[config.mk]
export PLATFORM = ihp-sg13g2
export DESIGN_NAME = snitch_ro_cache_ctrl
export DESIGN_NICKNAME = d
export VERILOG_FILES = /design/src/rtl/snitch_ro_cache_ctrl.sv
export SDC_FILE = /design/constraint.sdc
export NUM_CORES = 1
export LEC_CHECK = 0
export ABC_AREA = 1
export BUFFER_PORTS_ARGS = -buffer_cell sg13g2_buf_1
export CAP_MARGIN = 20
export CORE_MARGIN = 25
export CORE_UTILIZATION = 33
export DETAILED_ROUTE_END_ITERATION = 8
export PLACE_DENSITY_LB_ADDON = 0.15
export SLEW_MARGIN = 30
export SYNTH_ARGS = -nofsm -noshare
export SYNTH_HDL_FRONTEND = slang
export SYNTH_SLANG_ARGS = --single-unit
[constraint.sdc]
create_clock -name clk_i -period 1.9 [get_ports clk_i]
set_input_delay 0.285 -clock clk_i [delete_from_list [all_inputs] [get_ports clk_i]]
set_output_delay 0.285 -clock clk_i [all_outputs]
set_load 0.005 [all_outputs]
[src/rtl/snitch_ro_cache_ctrl.sv]
// Runtime control for snitch_read_only_cache: enable/flush/rule registers, outstanding-read
// tracking and a drain-flush-apply sequence. Optional PERF counter: SNITCH_RO_CACHE_CTRL_PERF_EN.
module snitch_ro_cache_ctrl #(
   parameter int unsigned NrAddrRules  = 1,
   parameter int unsigned AxiAddrWidth = 48,
   parameter int unsigned MaxTrans     = 4
) (
   input  logic                                clk_i,
   input  logic                                rst_i,
   input  logic                                cfg_req_valid_i,
   output logic                                cfg_req_ready_o,
   input  logic                                cfg_req_write_i,
   input  logic [7:0]                          cfg_req_addr_i,
   input  logic [31:0]                         cfg_req_wdata_i,
   output logic                                cfg_rsp_valid_o,
   output logic [31:0]                         cfg_rsp_rdata_o,
   output logic                                cfg_rsp_error_o,
   input  logic                                ar_valid_i,
   input  logic                                ar_ready_i,
   input  logic                                r_valid_i,
   input  logic                                r_ready_i,
   input  logic                                r_last_i,
   output logic                                ar_hold_o,
   output logic                                enable_o,
   output logic                                flush_valid_o,
   input  logic                                flush_ready_i,
   output logic [NrAddrRules*AxiAddrWidth-1:0] start_addr_o,
   output logic [NrAddrRules*AxiAddrWidth-1:0] end_addr_o
);
   localparam int unsigned CntW = $clog2(MaxTrans + 1);
   localparam int unsigned HiW  = AxiAddrWidth - 32;

   typedef enum logic [1:0] {IDLE, DRAIN, FLUSH, APPLY} state_e;
   state_e state;

   logic [AxiAddrWidth-1:0] shd_start [NrAddrRules];
   logic [AxiAddrWidth-1:0] shd_end   [NrAddrRules];
   logic                    ctrl_en, err, err_set;
   logic [CntW-1:0]         cnt;
   logic                    wr, wr_ctrl, wr_status, trigger, ctrl_en_nxt;
   logic                    ar_hs, r_done, rd_err;
   logic [31:0]             rd_data;

   assign cfg_req_ready_o = 1'b1;
   assign wr          = cfg_req_valid_i & cfg_req_write_i;
   assign wr_ctrl     = wr && (cfg_req_addr_i == 8'h00);
   assign wr_status   = wr && (cfg_req_addr_i == 8'h04);
   assign trigger     = wr_ctrl & (cfg_req_wdata_i[1] | cfg_req_wdata_i[2]);
   assign ctrl_en_nxt = wr_ctrl ? cfg_req_wdata_i[0] : ctrl_en;
   assign ar_hs       = ar_valid_i & ar_ready_i;
   assign r_done      = r_valid_i & r_ready_i & r_last_i;
   assign err_set     = (ar_hs & ~r_done & (cnt == CntW'(MaxTrans)))
                      | (r_done & ~ar_hs & (cnt == '0));

`ifdef SNITCH_RO_CACHE_CTRL_PERF_EN
   logic [31:0] perf_cnt;
   logic        wr_perf;
   assign wr_perf = wr && (cfg_req_addr_i == 8'h08);

   always_ff @(posedge clk_i) begin
      if (rst_i || wr_perf) perf_cnt <= '0;
      else if (state != IDLE && perf_cnt != 32'hFFFF_FFFF) perf_cnt <= perf_cnt + 32'd1;
   end
`endif

   always_comb begin
      rd_data = '0;
      rd_err  = 1'b0;
      if (cfg_req_addr_i[1:0] != 2'b00) begin
         rd_err = 1'b1;
      end else if (cfg_req_addr_i[7:4] == 4'h0) begin
         case (cfg_req_addr_i[3:2])
            2'd0: rd_data[0] = ctrl_en;
            2'd1: begin
               rd_data[0]         = (state != IDLE);
               rd_data[1]         = err;
               rd_data[8 +: CntW] = cnt;
            end
`ifdef SNITCH_RO_CACHE_CTRL_PERF_EN
            2'd2: rd_data = perf_cnt;
`else
            2'd2: rd_data = '0;
`endif
            default: rd_err = 1'b1;
         endcase
      end else begin
         rd_err = 1'b1;
         for (int i = 0; i < NrAddrRules; i++) begin
            if (cfg_req_addr_i[7:4] == 4'(i + 1)) begin
               rd_err = 1'b0;
               case (cfg_req_addr_i[3:2])
                  2'd0:    rd_data            = shd_start[i][31:0];
                  2'd1:    rd_data[HiW-1:0]   = shd_start[i][AxiAddrWidth-1:32];
                  2'd2:    rd_data            = shd_end[i][31:0];
                  default: rd_data[HiW-1:0]   = shd_end[i][AxiAddrWidth-1:32];
               endcase
            end
         end
      end
   end

   // Register port: response is registered, exactly one cycle after the request.
   always_ff @(posedge clk_i) begin
      if (rst_i) begin
         cfg_rsp_valid_o <= 1'b0;
         cfg_rsp_rdata_o <= '0;
         cfg_rsp_error_o <= 1'b0;
         ctrl_en         <= 1'b0;
         for (int i = 0; i < NrAddrRules; i++) begin
            shd_start[i] <= '0;
            shd_end[i]   <= '0;
         end
      end else begin
         cfg_rsp_valid_o <= cfg_req_valid_i;
         cfg_rsp_rdata_o <= (cfg_req_valid_i && !cfg_req_write_i) ? rd_data : '0;
         cfg_rsp_error_o <= cfg_req_valid_i & rd_err;
         ctrl_en         <= ctrl_en_nxt;
         for (int i = 0; i < NrAddrRules; i++) begin
            if (wr && cfg_req_addr_i[1:0] == 2'b00 && cfg_req_addr_i[7:4] == 4'(i + 1)) begin
               case (cfg_req_addr_i[3:2])
                  2'd0:    shd_start[i][31:0]              <= cfg_req_wdata_i;
                  2'd1:    shd_start[i][AxiAddrWidth-1:32] <= cfg_req_wdata_i[HiW-1:0];
                  2'd2:    shd_end[i][31:0]                <= cfg_req_wdata_i;
                  default: shd_end[i][AxiAddrWidth-1:32]   <= cfg_req_wdata_i[HiW-1:0];
               endcase
            end
         end
      end
   end

   always_ff @(posedge clk_i) begin
      if (rst_i) begin
         cnt <= '0;
         err <= 1'b0;
      end else begin
         if (ar_hs && !r_done && cnt != CntW'(MaxTrans)) cnt <= cnt + 1'b1;
         else if (r_done && !ar_hs && cnt != '0)       cnt <= cnt - 1'b1;
         // A new error in the same cycle as a clear wins, so nothing is lost.
         err <= (err & ~(wr_status & cfg_req_wdata_i[1])) | err_set;
      end
   end

   always_ff @(posedge clk_i) begin
      if (rst_i) begin
         state         <= IDLE;
         ar_hold_o     <= 1'b0;
         enable_o      <= 1'b0;
         flush_valid_o <= 1'b0;
         start_addr_o  <= '0;
         end_addr_o    <= '0;
      end else begin
         case (state)
            IDLE: begin
               if (trigger) begin
                  state     <= DRAIN;
                  ar_hold_o <= 1'b1;
                  enable_o  <= 1'b0;
               end else begin
                  enable_o  <= ctrl_en_nxt;
               end
            end
            DRAIN: begin
               if (cnt == '0 && !ar_hs) begin
                  state         <= FLUSH;
                  flush_valid_o <= 1'b1;
               end
            end
            FLUSH: begin
               // New rules are loaded as APPLY is entered so the cache sees them in APPLY.
               if (flush_ready_i) begin
                  state         <= APPLY;
                  flush_valid_o <= 1'b0;
                  for (int i = 0; i < NrAddrRules; i++) begin
                     start_addr_o[i*AxiAddrWidth +: AxiAddrWidth] <= shd_start[i];
                     end_addr_o[i*AxiAddrWidth +: AxiAddrWidth]   <= shd_end[i];
                  end
               end
            end
            default: begin
               state     <= IDLE;
               ar_hold_o <= 1'b0;
               enable_o  <= ctrl_en_nxt;
            end
         endcase
      end
   end
endmodule
==> impl_metrics.toml, run 1 <==
[worst_setup_path]
required_ns = 2.06
ff2ff_setup_slack_ns = 0.51
cp_max_fo = 8
start_kind = "flop"
worst_ep_arrival_time_ns = 1.55
worstRegToRegCells = 8
setup.worst_path.end_class = "flop"
crit_type = "reg -> reg"

[logic_synthesis]
ys_seq_area_share_pct = 64.0
syn_avg_cell_area_um2 = 17.8
ys_types = 25
yosysWarningCount = 1
syn_inst = 1014
synth_top_cell_by_area = "dfrbpq_1"
synth-seq-cells = 236
netlist.area_leader.share_pct = 64.0
synth_area_leaders = "dfrbpq_1 (64%), o21ai_1 (10%), a21oi_1 (6.1%)"
syn_area_mm2 = 0.0181

[clock_network]
cts_buffers = 39
path_clk_slew_ns = 0.03
cts.sinks = 236
h-tree-depth = 3
clockBufferDepth = 3
post-cts-setup-buffer-count = 0
clk_latency_ns = 0.29
tritoncts = "built"
clockRootBuffer = "buf_8"
hold_buffers = 0
cts_resized = 0

[sta]
fin_hold_ws_ns = 0.170
drv_fanout = 0
fin_ws_ns = 0.511
period_needed_ns = 1.39
report.final.slew_viol_count = 0
slew_headroom_pct = 88.9
period_share_pct = 73.1
fmaxAchievable_ghz = 0.720
final.setup_skew_ns = 0.00628
finalSetupTns_ns = 0
rsz0062_at_grt = "false"
finalHoldViolCount = 0
worst_pin_slew_ns = 0.278
final-setup-viol-count = 0

[pwr]
power_mw = 11.3
power.switching_mw = 1.72
p_leak_nw = 2030
p_per_area_mw_per_mm2 = 495
clock_power_share_pct = 37.9
intPower_mw = 9.61
ir_worst_vdd_mv = 20.5
power_frac_seq_pct = 59.6
sw_frac_of_total_pct = 15.2
p_comb_share_pct = 2.5

[final_layout]
nFillCells = 3329
stdcell_count = 1512
nNetsFinal = 1561
area_growth_pct = 26.8
layout-drive-gt1-share_pct = 4.70
postLayoutCellArea_mm2 = 0.0229
antennaDiodeCount = 0
finish.utilization_pct = 42.6

[detailed_routing]
vias_per_cell = 5.16
wirelength_mm = 41.9
vias = 7806
drc_errors = 0
postRouteAntennaNets = 0
drt_pass1_iterations = 4
wl_per_cell_um = 27.7
drtIter0Drc = 276

[outcome]
status = "completed"

[global_routing]
overflow = 0
antenna_found_initial = 0
grt_use_total_pct = 6.75
grt_max_degree = 9
grt_first_pass_wirelength_mm = 61.8
grt_pass1_vias = 8541

[die]
pin_count = 184
dieArea_mm2 = 0.0806
tapCellCount = 0
core_region_area_mm2 = 0.0538
rows = 61
start_util_pct = 33.6
die_y_um = 284
die_w_um = 284

[place]
dp_cells = 1470
gp_congestion = 0.544
place_area_mm2 = 0.0212
portBuffers = 182
hpwl_mm = 33.7
dp_slack_ns = 0.404

[worst_hold_path]
hold_class = "in -> reg"
holdPathStages = 3

[flow_run]
cap_violations = 0
==> state kept, by name (all words and copies together), names as in the netlist <==
name             flops
shd_start           48
state                2
err                  1
shd_end             48
enable_o             1
ctrl_en              1
cnt                  3
flush_valid_o        1
cfg_rsp_valid_o      1
start_addr_o        48
cfg_rsp_error_o      1
end_addr_o          48
cfg_rsp_rdata_o     32
ar_hold_o            1
==> routing by layer <==
layer   wire length (µm)  share of wire [%]  GRT usage, %  vias to the layer above
Metal5               154               0.37             0                        -
Metal4               434                1.0             0                        2
Metal3             20700                 50          12.3                       66
Metal2             20500                 49          14.9                     3446
Metal1                 -                  -             -                     4292
==> Yosys cell counts <==
master / number
dfrbpq_1: 236
o21ai_1: 201
inv_1: 151
a21oi_1: 121
nand2_1: 114
a22oi_1: 51
buf_2: 27
buf_1: 24
nor2_1: 24
nor2_2: 13
buf_8: 8
nand3_1: 7
nand2_2: 6
nand2b_1: 5
nor2b_1: 5
nor3_1: 5
a21o_1: 4
buf_4: 3
inv_2: 3
and3_1: 1
nand3b_1: 1
nand4_1: 1
nor2b_2: 1
tiehi: 1
xnor2_1: 1
==> final timing paths <==
kind,end,start
worst min register to register,start_addr_o[12],start_addr_o[12]
worst min-delay path,cfg_rsp_valid_o,cfg_req_valid_i
worst max register to register,start_addr_o[20],state[1]
worst max-delay path,start_addr_o[20],state[1]
==> cells by family after synthesis <==
kind of cell	Yosys count	share of synthesized area (%)
other cells	1	0.0402
xor+xnor	1	0.0804
flops	236	64.0
compound gates	377	19.5
simple gates	183	8.07
buf+inv	216	8.28
==> final cells by class <==
class,count,area [µm²],area share [%]
Multi-Input combinational cell,561,5000,21.8
Clock buffer,41,1660,7.27
Tie cell,237,1720,7.51
Inverter,154,844,3.68
Timing Repair Buffer,282,2100,9.16
Clock inverter,1,10.9,0.0475
Sequential cell,236,11600,50.5
==> cells in the final DEF, fill, tap and decap left out, types with 3 or more instances in the layout <==
cell type,n
tiehi,237
buf_16,32
nand2_1,114
nand2b_1,5
nor2_2,13
nand2_2,6
a21o_1,4
a21oi_1,121
nor3_1,5
a22oi_1,51
nand3_1,7
inv_1,151
inv_2,3
buf_1,276
dfrbpq_1,236
o21ai_1,201
nor2b_1,5
nor2_1,24
buf_8,11
==> critical path: stages, from the launching register on <==
cell and delay, ns:
dfrbpq_1 0.18, inv_1 0.05, nor2_1 0.14, nand2_1 0.18
buf_4 0.16, buf_1 0.16, buf_1 0.17, o21ai_1 0.16
a21oi_1 0.06
==> power groups by stage <==
stage / Clock [mW] / Combinational, mW / Sequential, mW
6_report: 4.29 / 0.286 / 6.75
5_1_grt: 4.54 / 0.330 / 6.75
4_1_cts: 4.35 / 0.283 / 6.75
3_5_place_dp: 0 / 0.282 / 6.81
3_3_place_gp: 0 / 0.282 / 6.81
2_1_floorplan: 0 / 0.179 / 6.80
No activity file was read; power rests on OpenSTA's default activity.
==> run 2, diff against run 1 <==
==> constraint.sdc (replaced) <==
create_clock -name clk_i -period 1.45 [get_ports clk_i]
set_input_delay 0.2175 -clock clk_i [delete_from_list [all_inputs] [get_ports clk_i]]
set_output_delay 0.2175 -clock clk_i [all_outputs]
set_load 0.005 [all_outputs]
==> run 2 against run 1 <==
Flip-flop and latch count stayed put. Critical path type unchanged. Global-route usage grew 0.093 points. Critical path depth is 2 higher. Die area unchanged. Core utilization rose by 0.30 points. Register-to-register slack worse by 0.33 ns. Fmax up 9.6%. Final cell count rose by 0.93%.
==> impl_metrics.toml, run 2 (synthesized netlist as in run 1, its figures left out) <==
[sta]
final-setup-viol-count = 0
period_share_pct = 87.4
worst_pin_slew_ns = 0.312
finalSetupTns_ns = 0
fmaxAchievable_ghz = 0.789
drv_fanout = 0
rsz0062_at_grt = "false"
final.setup_skew_ns = 0.00629
report.final.slew_viol_count = 0
period_needed_ns = 1.27
slew_headroom_pct = 87.5
fin_hold_ws_ns = 0.0862
finalHoldViolCount = 0

[die]
dieArea_mm2 = 0.0806
die_w_um = 284
pin_count = 184
rows = 61
tapCellCount = 0
start_util_pct = 33.6
die_y_um = 284
core_region_area_mm2 = 0.0538

[detailed_routing]
wl_metal4_um = 215
wl_per_cell_um = 27.6
vias_per_cell = 5.15
vias = 7855
drt_pass1_iterations = 5
drc_errors = 0
drtIter0Drc = 283
postRouteAntennaNets = 0
highest_layer = "Metal4"
wirelength_mm = 42.2
wl_metal3_mm = 21.1
metal2_length_mm = 20.9

[clock_network]
post-cts-setup-buffer-count = 0
tritoncts = "built"
cts.sinks = 236
cts_resized = 0
cts_buffers = 39
hold_buffers = 0
clockBufferDepth = 3
h-tree-depth = 3
clk_latency_ns = 0.29
clockRootBuffer = "buf_8"
path_clk_slew_ns = 0.03

[final_layout]
layout-drive-gt1-share_pct = 6.23
layout.cells.most_common_list = "buf_1 (266), tiehi (237), dfrbpq_1 (236)"
area_growth_pct = 27.7
nNetsFinal = 1575
final_common_cell = "buf_1"
antennaDiodeCount = 0

[worst_setup_path]
crit_type = "reg -> reg"
start_kind = "flop"
crit_path_start = "state[1]"
r2r_start = "state[1]"
path_buf_inv = 6
worst_ep_arrival_time_ns = 1.43
r2r-end = "end_addr_o[21]"
ff2ff_setup_slack_ns = 0.18
setup.worst_path.end_class = "flop"
worstRegToRegCells = 10
cp_slowest_cell = "dfrbpq_1"
cp_max_fo = 8
required_ns = 1.62
cp_top_family = "buffers and inverters"
path_cells = "inv_1 > nor2_1 > nand2_1 > buf_4 > buf_4 > buf_2 > buf_1 > buf_1 > o21ai_1 > a21oi_1"
slowest_delay_ns = 0.18

[worst_hold_path]
holdCritStartpoint = "rst_i"
holdPathEnd = "cfg_rsp_valid_o"
hold_class = "in -> reg"
holdPathStages = 2

[flow_run]
cap_violations = 0

[pwr]
sw_frac_of_total_pct = 15.2
p_comb_share_pct = 2.6
power.switching_mw = 2.26
intPower_mw = 12.6
ir_worst_vdd_mv = 10.6
p_leak_nw = 2010
clock_power_share_pct = 37.9
p_per_area_mw_per_mm2 = 644
power_frac_seq_pct = 59.5

[global_routing]
grt_max_degree = 9
grt_use_total_pct = 6.84
antenna_found_initial = 0
grt_pass1_vias = 8444
grt_first_pass_wirelength_mm = 62.5
overflow = 0

[place]
gp_congestion = 0.542
hpwl_mm = 34.0
portBuffers = 182

[outcome]
status = "completed"
## run 2: power by group through the flow
stage	combinational, mW	sequential [mW]	clock, mW
after global placement	0.378	8.92	0
after floorplan	0.234	8.92	0
after CTS	0.378	8.84	5.71
after detailed placement	0.377	8.92	0
after global routing	0.445	8.84	5.96
final	0.383	8.85	5.63
## run 2: worst max-delay path by stage
stage | cells past startpoint | endpoint
floorplan | 8 | shd_start[0][2]
global placement | 9 | shd_end[0][16]
detailed placement | 9 | shd_end[0][16]
CTS | 10 | end_addr_o[21]
global route | 10 | end_addr_o[21]
finish | 10 | end_addr_o[21]
## run 2: final cells by class
| type | instances | area, µm² |
|---|---|---|
| repair buffers | 296 | 2260 |
| tie cells | 237 | 1720 |
| clock inverters | 1 | 10.9 |
| fillers | 3350 | 30700 |
| clock buffers | 41 | 1660 |
| inverters | 154 | 844 |
| multi-input cells | 561 | 5000 |
| flip-flops and latches | 236 | 11600 |
## run 2: layer usage
metal   vias to the layer above  global-route usage, %
Metal5                        -                      0
Metal3                       49                   12.4
Metal2                     3462                   15.1
Metal1                     4344                      -
Metal4                        0                      0
## run 2: per-stage QoR
step	setup WS (ns)	cells	utilization, %	instance area [µm²]	power (mW)
global placement	0.115	1483	39.7	21400	9.30
floorplan	0.422	1250	-	19800	9.15
finish	0.183	1526	42.9	23100	14.9
detailed placement	0.0887	1484	39.8	21400	9.30
CTS	0.180	1526	42.9	23100	14.9
global route	0.0790	1526	42.9	23100	15.2
